<file path="config.mk">
export PLATFORM = asap7
export DESIGN_NAME = spi_mult_master
export DESIGN_NICKNAME = d
export VERILOG_FILES = /design/src/rtl/spi_mult_master.sv
export SDC_FILE = /design/constraint.sdc
export NUM_CORES = 1
export LEC_CHECK = 0
export BUFFER_PORTS_ARGS = -buffer_cell BUFx4_ASAP7_75t_R
export CAP_MARGIN = 20
export CORE_ASPECT_RATIO = 1.1
export CORE_MARGIN = 2.5
export CORE_UTILIZATION = 50
export CORNER = TC
export CTS_BUF_LIST = BUFx4_ASAP7_75t_R
export CTS_CLUSTER_DIAMETER = 40
export DETAILED_ROUTE_END_ITERATION = 6
export GPL_ROUTABILITY_DRIVEN = 1
export GPL_TIMING_DRIVEN = 0
export PLACE_DENSITY = 0.75
export RECOVER_POWER = 50
export SLEW_MARGIN = 20
export SYNTH_ARGS = -nofsm -noshare
export SYNTH_HDL_FRONTEND = slang
export SYNTH_SLANG_ARGS = --single-unit
export TNS_END_PERCENT = 20
</file>
<file path="constraint.sdc">
# times in ps, capacitances in fF
create_clock -name clk -period 570 [get_ports clk]
set_input_delay 57 -clock clk [delete_from_list [all_inputs] [get_ports clk]]
set_output_delay 57 -clock clk [all_outputs]
set_load 2 [all_outputs]
</file>
<file path="src/rtl/spi_mult_master.sv">
// -----------------------------------------------------------------------------
// spi_mult_master
//
// SPI master that sends two 4-bit operands to an external multiplier
// peripheral and reads back the 8-bit product.
//
// A transaction has these phases:
//   SETUP : chip select asserted, first data bit presented, sclk low.
//   WRITE : 8 SCLK periods. The shift word {b,a} is sent MSB first.
//   GAP   : GAP_BITS dummy periods while the peripheral multiplies.
//   READ  : 8 SCLK periods. The product is received MSB first.
//   HOLD  : sclk stays low, with cs still asserted, for one half-period.
//   DONE  : one cycle. cs is released, done pulses and result updates.
//
// Handshake: start is a request that is honoured only in IDLE. busy goes high
// on the cycle after the request is taken and stays high until the DONE
// cycle. A request seen while busy is high, or during DONE, is dropped.
//
// Ports:
//   clk, reset   system clock; synchronous active-high reset
//   start, a, b  transaction request and operands (captured on acceptance)
//   busy, done   transaction in flight / one-cycle completion pulse
//   result       last product read back (held between transactions)
//   cs, sclk,    SPI pins: active-low select, serial clock (idles low),
//   mosi, miso   serial data out, serial data in
//   state_dbg    current FSM state, for observation only
// -----------------------------------------------------------------------------
module spi_mult_master #(
    parameter int HALF_PERIOD = 8,
    parameter int GAP_BITS    = 4
) (
    input  logic       clk,
    input  logic       reset,
    input  logic       start,
    input  logic [3:0] a,
    input  logic [3:0] b,
    output logic       busy,
    output logic       done,
    output logic [7:0] result,
    output logic       cs,
    output logic       sclk,
    output logic       mosi,
    input  logic       miso,
    output logic [2:0] state_dbg
);

    localparam logic [2:0] S_IDLE  = 3'd0;
    localparam logic [2:0] S_SETUP = 3'd1;
    localparam logic [2:0] S_WRITE = 3'd2;
    localparam logic [2:0] S_GAP   = 3'd3;
    localparam logic [2:0] S_READ  = 3'd4;
    localparam logic [2:0] S_HOLD  = 3'd5;
    localparam logic [2:0] S_DONE  = 3'd6;

    localparam logic [7:0] DIV_LAST = 8'(HALF_PERIOD - 1);
    localparam logic [3:0] GAP_LAST = 4'(GAP_BITS - 1);

    logic [2:0] state;
    logic [7:0] div;       // clk count within the current half-period
    logic [3:0] bit_cnt;   // SCLK period index within the current phase
    logic [7:0] tx;        // outgoing word; tx[7] is the bit on mosi
    logic [7:0] rx;        // incoming product, shifted in MSB first
    logic       div_wrap;
    logic       phase_last;
    logic       in_txn;

    assign div_wrap = (div == DIV_LAST);

    always_comb begin
        phase_last = 1'b0;
        if (state == S_GAP) begin
            phase_last = (bit_cnt == GAP_LAST);
        end else begin
            phase_last = (bit_cnt == 4'd7);
        end
    end

    always_comb begin
        in_txn = 1'b0;
        case (state)
            S_SETUP, S_WRITE, S_GAP, S_READ, S_HOLD: in_txn = 1'b1;
            default:                                 in_txn = 1'b0;
        endcase
    end

    assign cs        = ~in_txn;
    assign busy      = in_txn;
    assign done      = (state == S_DONE);
    assign state_dbg = state;

    always_ff @(posedge clk) begin
        if (reset) begin
            state   <= S_IDLE;
            div     <= 8'd0;
            bit_cnt <= 4'd0;
            tx      <= 8'h00;
            rx      <= 8'h00;
            result  <= 8'h00;
            sclk    <= 1'b0;
            mosi    <= 1'b0;
        end else begin
            case (state)
                S_IDLE: begin
                    div     <= 8'd0;
                    bit_cnt <= 4'd0;
                    sclk    <= 1'b0;
                    mosi    <= 1'b0;
                    if (start) begin
                        tx    <= {b, a};
                        rx    <= 8'h00;
                        // First bit is presented for the whole SETUP phase.
                        mosi  <= b[3];
                        state <= S_SETUP;
                    end
                end

                S_SETUP: begin
                    if (div_wrap) begin
                        div     <= 8'd0;
                        bit_cnt <= 4'd0;
                        sclk    <= 1'b1;
                        state   <= S_WRITE;
                    end else begin
                        div <= div + 8'd1;
                    end
                end

                S_WRITE, S_GAP, S_READ: begin
                    if (!div_wrap) begin
                        div <= div + 8'd1;
                    end else begin
                        div <= 8'd0;
                        if (sclk) begin
                            // End of the high half: falling edge. Data out
                            // moves here so it is settled well before the
                            // next rising edge; data in is sampled here.
                            sclk <= 1'b0;
                            if (state == S_WRITE) begin
                                tx   <= {tx[6:0], 1'b0};
                                mosi <= (bit_cnt == 4'd7) ? 1'b0 : tx[6];
                            end
                            if (state == S_READ) begin
                                rx <= {rx[6:0], miso};
                            end
                        end else begin
                            // End of the low half closes one SCLK period.
                            if (phase_last) begin
                                bit_cnt <= 4'd0;
                                case (state)
                                    S_WRITE: begin
                                        state <= S_GAP;
                                        sclk  <= 1'b1;
                                    end
                                    S_GAP: begin
                                        state <= S_READ;
                                        sclk  <= 1'b1;
                                    end
                                    default: begin
                                        // Last READ period: no further edge.
                                        state <= S_HOLD;
                                    end
                                endcase
                            end else begin
                                bit_cnt <= bit_cnt + 4'd1;
                                sclk    <= 1'b1;
                            end
                        end
                    end
                end

                S_HOLD: begin
                    if (div_wrap) begin
                        div    <= 8'd0;
                        // Loaded on entry to DONE so result is valid with done.
                        result <= rx;
                        state  <= S_DONE;
                    end else begin
                        div <= div + 8'd1;
                    end
                end

                S_DONE: begin
                    state <= S_IDLE;
                end

                default: begin
                    state <= S_IDLE;
                end
            endcase
        end
    end

endmodule

</file>
# [Yosys cells after proc, flatten, opt, wreduce, memory -nomap -nowiden]
# Cells that the tools add are included.
[classes] reduce_logical=14 add_sub_neg=2 bitwise_logic=1 eq_ne=18 n_mux=39
[ops] op="8-bit 2-to-1 mux" count=5
[ops] op="8-bit one-hot mux with 2 select lines" count=2
[ops] op="7-bit 2-to-1 mux" count=4
[ops] op="3-bit 2-to-1 mux" count=6
[ops] op="2-bit != test, second input constant" count=9
[ops] op="4-bit 2-to-1 mux" count=4
[ops] op="7-bit one-hot mux with 2 select lines" count=1
[ops] op="1-bit 2-to-1 mux" count=12
[ops] op="3-bit one-hot mux with 4 select lines" count=1
[ops] op="4-bit one-hot mux with 3 select lines" count=1
[ops] op="5-bit AND reduction" count=2
[ops] op="3-bit equality test, second input constant" count=3
[ops] op="8-bit by 1-bit adder with 8-bit output, second input constant" count=1
[ops] op="8-bit by 3-bit equality test with 1-bit output, second input constant" count=1
[ops] op="4-bit AND reduction" count=2
[ops] op="3-bit by 2-bit equality test with 1-bit output, second input constant" count=2
[ops] op="3-bit one-hot mux with 2 select lines" count=1
[ops] op="6-bit AND reduction" count=1
[ops] op="5-bit OR reduction" count=1
[ops] op="4-bit by 1-bit adder with 4-bit output, second input constant" count=1
[ops] op="4-bit by 2-bit equality test with 1-bit output, second input constant" count=1
[ops] op="4-bit by 3-bit equality test with 1-bit output, second input constant" count=1
[ops] op="2-bit nonzero test" count=2
[ops] op="3-bit by 1-bit equality test with 1-bit output, second input constant" count=1
[ops] op="9 further kinds" count=9
[word_totals] elab_cells=82 regBits=40 input_bits=12 output_inout_bits=16

# [Logic depth before layout (Yosys ltp)]
# Gate-level depths: netlist of the first run.
[logic_depth] depth_word=7 depth_mapped=7 mapped_depth_nobuf=5

# [Worst setup path before layout of the first run]
# No wires, ideal clock.
[synth_path] path_type="flip-flop to flip-flop" from="register state[1], in the netlist state_dbg[1]" to="register div[7]" setup_time_ps=17.9 setup_slack_ps=288.0 arrival_ps=264.0 path_buffers=2 path_stages_with_launch=8 period_less_slack_ps=282.0 cell_sequence="DFFHQNx1 > BUFx6f > NOR2x1 > BUFx3 > OR5x1 > OR3x1 > XOR2x2 > AND2x2"
[synth_via] elab_chain_len=3 elab_cells_between_ends=9 classes_between="eq/ne (5); mux (1); reduce/logical (3)"
[synth_rtl] item="start: declaration" line_no="58" text="logic [2:0] state;"
[synth_rtl] item="start signal: assignment" line_no="93" text="state <= S_IDLE;"
[synth_rtl] item="start signal: assignment" line_no="113" text="state <= S_SETUP;"
[synth_rtl] item="start signal: assignment" line_no="122" text="state <= S_WRITE;"
[synth_rtl] item="3-bit by 2-bit equality test with 1-bit output (tied with other cells)" line_no="102" text="case (state)"
[synth_rtl] item="5-bit OR reduction (no source line)"
[synth_rtl] item="8-bit one-hot mux with 2 select lines or 2-bit nonzero test (tied branches)"
[synth_rtl] item="end signal: assignment" line_no="124" text="div <= div + 8'd1;"
[synth_rtl] item="end signal: assignment" line_no="130" text="div <= div + 8'd1;"
[synth_rtl] item="end signal: assignment" line_no="178" text="div <= div + 8'd1;"
[synth_rtl] item="end: declaration" line_no="59" text="logic [7:0] div;"
# Parallel ways exist; a longest one is shown, timed or not.
# A chain may end at the register's enable or synchronous reset.

# [Worst setup path after layout of the first run]
[layout_path] from="register state[1], in the netlist state_dbg[1]" to="output port done"
[layout_via] elab_chain_len=1
[layout_rtl] item="3-bit equality test" line_no="88" text="assign done = (state == S_DONE);"
[layout_rtl] item="end: declaration" line_no="38" text="output logic done,"
# No other way between the ends.

==> results of run 1 <==
-- area by class of cell --
cell class              instances  area share, %
inverters                      29           3.69
plain buffers                  13           3.29
flip-flops and latches         40           31.8
well taps                      60           4.76
multi-input cells             166           47.0
repair buffers                 27           7.50
clock buffers                   5           1.39
clock inverters                 3          0.635
-- power by group --
| group | total, mW | switching, mW | internal (mW) | leakage (nW) |
|---|---|---|---|---|
| sequential | 0.107 | 0.00522 | 0.101 | 8.83 |
| combinational | 0.126 | 0.0678 | 0.0577 | 25.2 |
| clock | 0.0481 | 0.0298 | 0.0182 | 0.853 |
| total | 0.280 | 0.103 | 0.177 | 34.9 |
-- per-stage QoR --
step / power [mW] / area, µm² / hold WS [ps] / utilization [%]
floorplan: 0.215 / 31.7 / 63.8 / -
global placement: 0.238 / 36.2 / 65.6 / 59.5
detailed placement: 0.238 / 36.2 / 66.4 / 59.5
CTS: 0.283 / 36.9 / 34.2 / 60.7
global route: 0.290 / 36.7 / 33.9 / 60.4
finish: 0.280 / 36.7 / 35.2 / 60.4
-- sequential cells by signal, summed over array words and instances, names as in the netlist --
signal	count
div	8
result	8
rx	8
tx	7
bit_cnt	4
state_dbg	3
mosi	1
sclk	1
-- Yosys cell counts, drive strengths merged --
master   n  area share, %
BUF     13            4.4
OR2     11            3.1
OA33     1           0.46
AND4     5            1.7
OR3     18            5.0
AO32     3            1.1
DFFHQN  40             37
XOR2     3            1.5
MAJ      1           0.46
OR4      3           0.97
AND2     8            2.2
NOR2    11            3.0
AND3    18            5.0
AO221    1           0.46
AO33     1           0.46
AO22     1           0.41
OA31     2            1.4
AND5     2            1.3
OAI21   16            5.9
OA211   16            5.9
AO21    12            3.3
OR5      3            1.1
AOI211   3            1.7
INV     29            4.3
AOI21    5            1.8
NAND2   18            5.0
OA21     4            1.3
-- worst max-delay path by stage --
stage / start / end / cells after the start
floorplan: state_dbg[1]$_SDFFE_PP0P_ / div[7]$_SDFFE_PP0P_ / 7
global route: state_dbg[1]$_SDFFE_PP0P_ / done / 5
detailed placement: state_dbg[1]$_SDFFE_PP0P_ / div[7]$_SDFFE_PP0P_ / 7
CTS: state_dbg[1]$_SDFFE_PP0P_ / cs / 5
finish: state_dbg[1]$_SDFFE_PP0P_ / done / 5
global placement: state_dbg[1]$_SDFFE_PP0P_ / div[7]$_SDFFE_PP0P_ / 7
-- layer usage --
| layer | vias up | track usage [%] | share of wire, % | wire (µm) |
|---|---|---|---|---|
| M5 | 0 | 1.05 | 2.9 | 17 |
| M6 | 0 | 0 | 0 | 0 |
| M1 | 938 | - | - | - |
| M2 | 1224 | 10.2 | 44 | 258 |
| M3 | 90 | 7.42 | 44 | 260 |
| M4 | 17 | 2.19 | 9.2 | 54 |
| M7 | - | 0 | 0 | 0 |
-- critical path: cells and delay by family (launching register included) --
family	cells	cell delay (ps)
buffers and inverters	3	95
DFF	1	53
and+or+nand+nor	2	49
-- kinds of logic after synthesis --
family / Yosys count / share of synthesized area (%)
simple gates: 97 / 28.3
compound gates: 65 / 24.2
buf+inv: 42 / 8.70
flops: 40 / 36.8
xor+xnor: 3 / 1.52
fa+ha+maj: 1 / 0.460
==> reports/qor.csv, run 1 <==
stage,metric,value,unit
run_status,status,"complete, no violations",
timing,rsz0062_at_grt,false,
worst_setup_path,reg2reg_depth,7,
cts,cts_made_buffers,5,
worst_setup_path,startpoint_type,flip-flop,
cells_and_area,final_cell_mix,"DFFHQNx1 (40), BUFx4 (32), INVx1 (27)",
drt,wirelength,590,µm
power,p_leak,34.9,nW
cts,cts_max_path_buffers,2,
cells_and_area,nNetsFinal,294,
cts,postCtsHoldBufs,0,
cts,cts_htree_levels,2,
timing,setup_tns,0,ps
cts,clk_pin_slew_worst_paths,26,ps
grt,grt_use_total,4.28,%
power,ir_drop,1.93,mV
grt,grt_pass1_wl,964,µm
cells_and_area,regArea,11.7,µm²
min_path,whs_path_depth,3,
cts,cts.sinks,40,
worst_setup_path,worstPathMaxFanout,10,
synthesis,synthCells,248,
floorplan,chipHeight,13.3,µm
timing,setup_slack,258,ps
power,power_density,7630,nW/µm²
cells_and_area,fill_cells,350,
synthesis,synthesis.area,31.7,µm²
timing,worst_slew_pin_slew,90.7,ps
timing,report.final.slew_viol_count,0,
cells_and_area,multi_input_area,17.2,µm²
min_path,min_from,reset,
worst_setup_path,worst_path_most_repeated_cell,BUFx2,
timing,setup_viol,0,
placed_design,dp_cells,335,
timing,final.setup_skew,3.87,ps
worst_setup_path,endpoint_kind,output port,
cells_and_area,drive_gt1_share,35.0,%
worst_setup_path,regToRegEndpoint,div[7]$_SDFFE_PP0P_,
cells_and_area,stdcell_count,343,
cts,clock_latency,57,ps
floorplan,dieArea,168,µm²
drt,dr.pass1.iters,2,
synthesis,synth-seq-cells,40,
drt,wl_per_cell,1.72,µm
worst_setup_path,required,513,ps
cts,cts_setup_buffers,0,
timing,fmax,3.21,GHz
placed_design,port_buffers,27,
placed_design,dp_hpwl,451,µm
cells_and_area,area_growth,15.9,%
timing,period_share,54.7,%
synthesis,syn_nets,260,
drt,drc,0,
grt,grt_max_degree,14,
cts,cts_tree,built,
drt,vias,2269,
run,maxCapViolCount,0,
worst_setup_path,critPathSlowestCell,DFFHQNx1,
synthesis,ys_seq_area_share,36.8,%
cts,cts-root-buf,BUFx4,
grt,grt_overflow_total,0,
placed_design,routabilityCongestion,0.518,
cells_and_area,antenna_cells,0,
timing,slew_headroom,71.6,%
synthesis,netlist-cell-type-count,37,
synthesis,yosys_warnings,1,
placed_design,dp_slack,276,ps
floorplan,ios,28,
grt,first_global_vias,2032,
floorplan,core_area,60.8,µm²
worst_setup_path,cpPeakStageDelay,53,ps
min_path,hold_path.class,in -> reg,
timing,finalHoldViolCount,0,
floorplan,initial_core_util,52.1,%
cts,post_cts_resized,0,
worst_setup_path,r2r_slack,262,ps
worst_setup_path,critPathArrivalTime,255,ps
min_path,hold_path_end,state_dbg[0]$_SDFFE_PP0P_,
synthesis,syn_area_per_cell,0.128,µm²
drt,ant_nets,0,
drt,drt_iter0_markers,76,
floorplan,rows,30,
timing,layout_min_cycle_time,312,ps
floorplan,die_x,12.6,µm
worst_setup_path,crit_type,reg -> out,
worst_setup_path,path_cells,"BUFx2, NOR2x1, BUFx2, AND2x2, BUFx4",
drt,via_per_inst,6.62,
cells_and_area,final_common_cell,DFFHQNx1,
worst_setup_path,r2r-start,state_dbg[1]$_SDFFE_PP0P_,
No activity file was read; power rests on OpenSTA's default activity.
==> inputs of run 2 (changes only) <==
--- a/config.mk
+++ b/config.mk
@@ -5,6 +5,7 @@
 export SDC_FILE = /design/constraint.sdc
 export NUM_CORES = 1
 export LEC_CHECK = 0
+export ABC_AREA = 1
 export BUFFER_PORTS_ARGS = -buffer_cell BUFx4_ASAP7_75t_R
 export CAP_MARGIN = 20
 export CORE_ASPECT_RATIO = 1.1
@@ -16,7 +17,7 @@
 export DETAILED_ROUTE_END_ITERATION = 6
 export GPL_ROUTABILITY_DRIVEN = 1
 export GPL_TIMING_DRIVEN = 0
-export PLACE_DENSITY = 0.75
+export PLACE_DENSITY = 0.77
 export RECOVER_POWER = 50
 export SLEW_MARGIN = 20
 export SYNTH_ARGS = -nofsm -noshare
==> constraint.sdc (replaced) <==
# times in ps, capacitances in fF
create_clock -name clk -period 280 [get_ports clk]
set_input_delay 28 -clock clk [delete_from_list [all_inputs] [get_ports clk]]
set_output_delay 28 -clock clk [all_outputs]
set_load 2 [all_outputs]
==> reports/qor.csv, run 2 <==
stage,metric,value,unit,change
grt,grt_pass1_wl,1080,µm,was 964 µm
floorplan,core_area,70.5,µm²,was 60.8 µm²
synthesis,synthesis.area,37.4,µm²,was 31.7 µm²
power,pwr-share-clk,10.9,%,was 17.2%
power,netSwitchingFraction,45.8,%,was 36.7%
grt,grt_use_total,4.36,%,was 4.28%
drt,ant_nets,0,,unchanged
min_path,hold_path.class,in -> reg,,unchanged
drt,drc,0,,unchanged
timing,hold_slack,9.26,ps,was 35.2 ps
floorplan,die_x,13.2,µm,was 12.6 µm
power,combPwrFrac,62.1,%,was 44.8%
cts,cts_made_buffers,5,,unchanged
placed_design,dp_hpwl,506,µm,was 451 µm
cts,cts_max_path_buffers,2,,unchanged
synthesis,synth_top_area_share,31.2,%,was 36.8%
cts,cts.sinks,40,,unchanged
timing,slew_headroom,73.1,%,was 71.6%
cells_and_area,drive_gt1_share,31.7,%,was 35.0%
cts,clock_latency,57,ps,about the same
drt,drt_iter0_markers,44,,was 76
synthesis,synthArstFlopShare,0,%,unchanged
power,p_sw,390,µW,was 103 µW
floorplan,initial_core_util,53.0,%,was 52.1%
power,ir_drop,5.67,mV,was 1.93 mV
worst_setup_path,critPathArrivalTime,248,ps,was 255 ps
synthesis,netlist-cell-type-count,27,,was 37
worst_setup_path,worstPathMaxFanout,9,,was 10
cells_and_area,antenna_cells,0,,unchanged
cells_and_area,final_cell_mix,"INVx1 (42), DFFHQNx1 (38), NAND2x1 (34)",,"was DFFHQNx1 (40), BUFx4 (32), INVx1 (27)"
cells_and_area,area_growth,17.0,%,was 15.9%
floorplan,dieArea,186,µm²,was 168 µm²
drt,wl_per_cell,1.55,µm,was 1.72 µm
drt,dr.pass1.iters,4,,was 2
cells_and_area,fin_util,62.0,%,was 60.4%
grt,grt_max_degree,19,,was 14
floorplan,chipHeight,14.1,µm,was 13.3 µm
cts,clk_pin_slew_worst_paths,25,ps,was 26 ps
drt,vias,2473,,was 2269
worst_setup_path,endpoint_kind,output port,,unchanged
cells_and_area,multi_input_area,21.8,µm²,was 17.2 µm²
cells_and_area,fill_cells,400,,was 350
timing,finalHoldViolCount,0,,unchanged
synthesis,synthFlopType,DFFHQNx1,,unchanged
cts,cts-root-buf,BUFx4,,unchanged
drt,wl_m4,42,µm,was 54 µm
drt,via_per_inst,5.97,,was 6.62
drt,wl_m3,324,µm,was 260 µm
floorplan,rows,32,,was 30
drt,wl_m2,253,µm,was 258 µm
timing,worst_slew_pin_slew,85.9,ps,was 90.7 ps
synthesis,yosys.area.top_type,DFFHQNx1,,unchanged
placed_design,port_buffers,26,,was 27
timing,setup_viol,0,,unchanged
worst_setup_path,crit_type,reg -> out,,unchanged
cells_and_area,nNetsFinal,361,,was 294
synthesis,syn_area_per_cell,0.122,µm²,was 0.128 µm²
min_path,whs_path_depth,3,,unchanged
power,power_density,19500,nW/µm²,was 7630 nW/µm²
cts,cts_tree,built,,unchanged
grt,grt_overflow_total,0,,unchanged
synthesis,ys_top_cells_by_area,"DFFHQNx1 (31%), AOI21x1 (9.4%), OAI21x1 (8.4%), NAND2x1 (8.0%), AND2x2 (5.9%)",,"was DFFHQNx1 (37%), OA211x2 (5.9%), OAI21x1 (5.9%), NAND2x1 (5.0%), OR3x1 (5.0%)"
drt,wirelength,642,µm,was 590 µm
timing,rsz0062_at_grt,true,,was false
placed_design,routabilityCongestion,0.516,,was 0.518
timing,final.setup_skew,3.30,ps,was 3.87 ps
timing,setup_slack,3.80,ps,was 258 ps
cells_and_area,regArea,11.7,µm²,about the same
timing,fmax,3.62,GHz,
power,fin_total_pwr,851,µW,was 280 µW
timing,layout_min_cycle_time,276,ps,
placed_design,dp_slack,-11.8,ps,was 276 ps
synthesis,synth_common_cells,"INVx1 (42), DFFHQNx1 (40), NAND2x1 (34), AOI21x1 (30), OAI21x1 (27)",,"was DFFHQNx1 (40), INVx1 (26), NAND2x1 (18), OR3x1 (18), AND3x1 (17)"
synthesis,yosys.cell_count.top_type,INVx1,,was DFFHQNx1
timing,report.final.slew_viol_count,0,,unchanged
synthesis,ys_seq_area_share,31.2,%,was 36.8%
timing,period_share,98.6,%,
cells_and_area,final_common_cell,INVx1,,was DFFHQNx1
worst_setup_path,r2r_slack,8,ps,was 262 ps
timing,setup_tns,0,ps,unchanged
cts,cts_htree_levels,2,,unchanged
run_status,status,"complete, no violations",,unchanged
power,seqPwrFrac,27.0,%,was 38.0%
cells_and_area,reg_top3,"div x8, result x8, rx x8",,unchanged
worst_setup_path,startpoint_type,flip-flop,,unchanged
worst_setup_path,required,252,ps,was 513 ps
synthesis,syn_nets,318,,was 260
grt,first_global_vias,2400,,was 2032
floorplan,ios,28,,unchanged
power,p_leak,42.5,nW,was 34.9 nW
synthesis,synthCells,306,,was 248
synthesis,synth-seq-cells,40,,unchanged
power,p_int,461,µW,was 177 µW
synthesis,yosys_warnings,1,,unchanged
worst_setup_path,reg2reg_depth,9,,was 7
run,maxCapViolCount,0,,unchanged
## run 2: what timing repair did
| item | 4_1_cts | 5_1_grt |
|---|---|---|
| hold buffers | 1 | 0 |
| gates cloned | 0 | 0 |
| resized for setup | 6 | 1 |
| endpoints found under the setup margin | 14 | 21 |
| pin swaps | 2 | 2 |
| setup buffers | 6 | 4 |
| endpoints found under the hold margin | 3 | 0 |
## run 2: per-stage QoR
stage               instances  instance area (µm²)
finish                    414                 43.7
global route              414                 43.7
CTS                       410                 43.3
detailed placement        396                 41.9
global placement          396                 41.9
floorplan                 306                 37.4
## run 2: cell type report
cell class,count,share of cell area (%)
plain buffers,13,3.80
multi-input cells,204,50.0
clock inverters,3,0.434
repair buffers,37,8.51
flip-flops and latches,40,26.8
well taps,64,4.27
clock buffers,5,1.17
inverters,48,5.10
## run 2: path summary, 6_finish.rpt
| path | from | end |
|---|---|---|
| max | state_dbg[0]$_SDFFE_PP0P_ | busy |
| min | reset | bit_cnt[1]$_SDFFE_PP0P_ |
| max reg2reg | state_dbg[1]$_SDFFE_PP0P_ | rx[7]$_SDFFE_PP0P_ |
| min reg2reg | div[6]$_SDFFE_PP0P_ | div[6]$_SDFFE_PP0P_ |
## run 2: layer usage
metal,track usage [%],vias up,share of wire [%]
M7,0,-,0
M6,0,0,0
M5,1.41,0,3.4
M4,1.53,23,6.5
M3,8.78,68,50
M2,9.35,1322,39
M1,-,1060,-
## run 2: logic make-up (layout without fill, tap and decap cells)
logic type             Yosys count  after routing  synth area share (%)
flip-flops                      40             40                  31.2
buffers and inverters           62            106                  10.5
AND/OR/NAND/NOR                118            118                  32.6
XOR/XNOR                         4              4                  1.72
AO/OA/AOI/OAI                   82             82                  24.0
## run 2: power groups by stage
stage / sequential (mW) / combinational, mW / clock, mW
floorplan: 0.236 / 0.426 / 0
global placement: 0.237 / 0.495 / 0
detailed placement: 0.238 / 0.498 / 0
CTS: 0.229 / 0.516 / 0.0946
global route: 0.231 / 0.553 / 0.100
finish: 0.229 / 0.528 / 0.0932
## run 2: critical path: stages (launching register included)
cell and delay, ps:
DFFHQNx1 55, BUFx6f 28, AOI21x1 22, NOR2x2 20, BUFx6f 21, NOR2x2 9, INVx1 8, BUFx4 26
==> inputs of run 3 (changes only) <==
--- a/config.mk
+++ b/config.mk
@@ -8,7 +8,6 @@
 export ABC_AREA = 1
 export BUFFER_PORTS_ARGS = -buffer_cell BUFx4_ASAP7_75t_R
 export CAP_MARGIN = 20
-export CORE_ASPECT_RATIO = 1.1
 export CORE_MARGIN = 2.5
 export CORE_UTILIZATION = 50
 export CORNER = TC
@@ -17,7 +16,7 @@
 export DETAILED_ROUTE_END_ITERATION = 6
 export GPL_ROUTABILITY_DRIVEN = 1
 export GPL_TIMING_DRIVEN = 0
-export PLACE_DENSITY = 0.77
+export PLACE_DENSITY = 0.74
 export RECOVER_POWER = 50
 export SLEW_MARGIN = 20
 export SYNTH_ARGS = -nofsm -noshare
==> constraint.sdc (replaced) <==
# times in ps, capacitances in fF
create_clock -name clk -period 300 [get_ports clk]
set_input_delay 30 -clock clk [delete_from_list [all_inputs] [get_ports clk]]
set_output_delay 30 -clock clk [all_outputs]
set_load 2 [all_outputs]
==> reports/qor.csv, run 3 (synthesized netlist as in run 2, its figures left out) <==
stage,metric,value,unit,change
timing,slew_headroom,73.0,%,was 73.1%
cts,cts_made_buffers,5,,unchanged
grt,grt_pass1_wl,1090,µm,was 1080 µm
timing,worst_slew_pin_slew,86.5,ps,was 85.9 ps
power,power_density,17800,nW/µm²,was 19500 nW/µm²
drt,wl_per_cell,1.57,µm,was 1.55 µm
floorplan,dieArea,186,µm²,about the same
placed_design,port_buffers,26,,unchanged
timing,layout_min_cycle_time,287,ps,
grt,grt_use_total,4.50,%,was 4.36%
run,maxCapViolCount,0,,unchanged
drt,via_per_inst,6.00,,was 5.97
placed_design,routabilityCongestion,0.527,,was 0.516
drt,dr.pass1.iters,3,,was 4
floorplan,core_area,71.9,µm²,was 70.5 µm²
timing,final.setup_skew,3.65,ps,was 3.30 ps
cells_and_area,drive_gt1_share,28.1,%,was 31.7%
cts,cts_max_path_buffers,2,,unchanged
cts,cts_htree_levels,2,,unchanged
timing,fmax,3.48,GHz,
cts,cts_tree,built,,unchanged
cells_and_area,fin_util,59.4,%,was 62.0%
power,p_leak,40.5,nW,was 42.5 nW
worst_setup_path,startpoint_type,flip-flop,,unchanged
drt,wirelength,635,µm,was 642 µm
grt,grt_max_degree,19,,unchanged
timing,hold_slack,12.3,ps,was 9.26 ps
worst_setup_path,endpoint_kind,output port,,unchanged
cells_and_area,reg_top3,"div x8, result x8, rx x8",,unchanged
timing,finalHoldViolCount,0,,unchanged
floorplan,die_x,13.6,µm,was 13.2 µm
drt,ant_nets,0,,unchanged
drt,drt_iter0_markers,52,,was 44
min_path,hold_path.class,in -> reg,,unchanged
timing,period_share,95.7,%,
timing,setup_tns,0,ps,unchanged
worst_setup_path,required,270,ps,was 252 ps
power,fin_total_pwr,761,µW,was 851 µW
placed_design,dp_cells,394,,was 396
cts,clk_pin_slew_worst_paths,24,ps,was 25 ps
cells_and_area,area_growth,14.2,%,was 17.0%
grt,first_global_vias,2354,,was 2400
timing,report.final.slew_viol_count,0,,unchanged
drt,drc,0,,unchanged
floorplan,chipHeight,13.6,µm,was 14.1 µm
cts,clock_latency,57,ps,about the same
cts,cts-root-buf,BUFx4,,unchanged
cts,cts.sinks,40,,unchanged
cells_and_area,nNetsFinal,353,,was 361
drt,vias,2424,,was 2473
floorplan,initial_core_util,52.0,%,was 53.0%
timing,rsz0062_at_grt,false,,was true
placed_design,dp_hpwl,509,µm,was 506 µm
cells_and_area,fill_cells,404,,was 400
cells_and_area,antenna_cells,0,,unchanged
power,ir_drop,4.11,mV,was 5.67 mV
worst_setup_path,crit_type,reg -> out,,unchanged
worst_setup_path,critPathArrivalTime,257,ps,was 248 ps
floorplan,ios,28,,unchanged
floorplan,rows,31,,was 32
cells_and_area,final_cell_mix,"INVx1 (45), DFFHQNx1 (40), NAND2x1 (34)",,"was INVx1 (42), DFFHQNx1 (38), NAND2x1 (34)"
cells_and_area,stdcell_count,404,,was 414
worst_setup_path,worstPathMaxFanout,10,,was 9
run_status,status,"complete, no violations",,unchanged
grt,grt_overflow_total,0,,unchanged
cells_and_area,final_common_cell,INVx1,,unchanged
timing,setup_viol,0,,unchanged
[run 3: changes by cell type in the layout (fill, tap and decap cells not counted), sizes merged]
cell and change:
BUF -8
[run 3: area by class of cell]
type | count | area (µm²) | share of cell area (%)
Tap cell | 62 | 1.81 | 4.24
Multi-Input combinational cell | 204 | 21.7 | 50.9
Timing Repair Buffer | 29 | 2.90 | 6.80
Inverter | 48 | 2.19 | 5.12
Sequential cell | 40 | 11.7 | 27.3
Clock buffer | 5 | 0.510 | 1.20
Clock inverter | 3 | 0.190 | 0.444
Buffer | 13 | 1.69 | 3.96
[run 3: per-layer routing]
layer	up-vias	wire length [µm]	global-route usage [%]
M4	21	41	1.73
M2	1286	252	9.47
M7	-	0	0
M3	73	313	9.13
M1	1044	-	-
M5	0	27	1.41
M6	0	0	0
[run 3: critical path: stages, from the launching register on]
cell	delay, ps
DFFHQNx1	62
BUFx12f	28
AOI21x1	22
NOR2x2	18
BUFx6f	20
NOR2x1	12
INVx1	9
BUFx4	27
[run 3: worst paths after layout]
kind	startpoint	depth (start not counted)	endpoint	slack (ps)
max	state_dbg[1]$_SDFFE_PP0P_	7	busy	13
min	reset	3	bit_cnt[2]$_SDFFE_PP0P_	12
max reg2reg	div[0]$_SDFFE_PP0P_	8	tx[2]$_SDFFE_PP0P_	18
min reg2reg	div[6]$_SDFFE_PP0P_	1	div[6]$_SDFFE_PP0P_	62
[run 3: power breakdown]
part,internal [mW],switching (mW)
registers,0.199,0.0155
clock network,0.0333,0.0531
logic,0.176,0.284
[run 3: what timing repair did]
| action | CTS | global route |
|---|---|---|
| resized for setup | 3 | 0 |
| setup buffers | 2 | 0 |
| endpoints found under the setup margin | 2 | 0 |
| hold buffers | 1 | 0 |
| endpoints found under the hold margin | 3 | 0 |
[run 3: metrics by stage]
step                      setup WS (ps)  cell area, µm²
final                              12.8            42.7
after global routing              0.626            42.7
after CTS                          10.6            42.8
after detailed placement           5.86            41.8
after global placement             6.98            41.8
after floorplan                    33.0            37.4
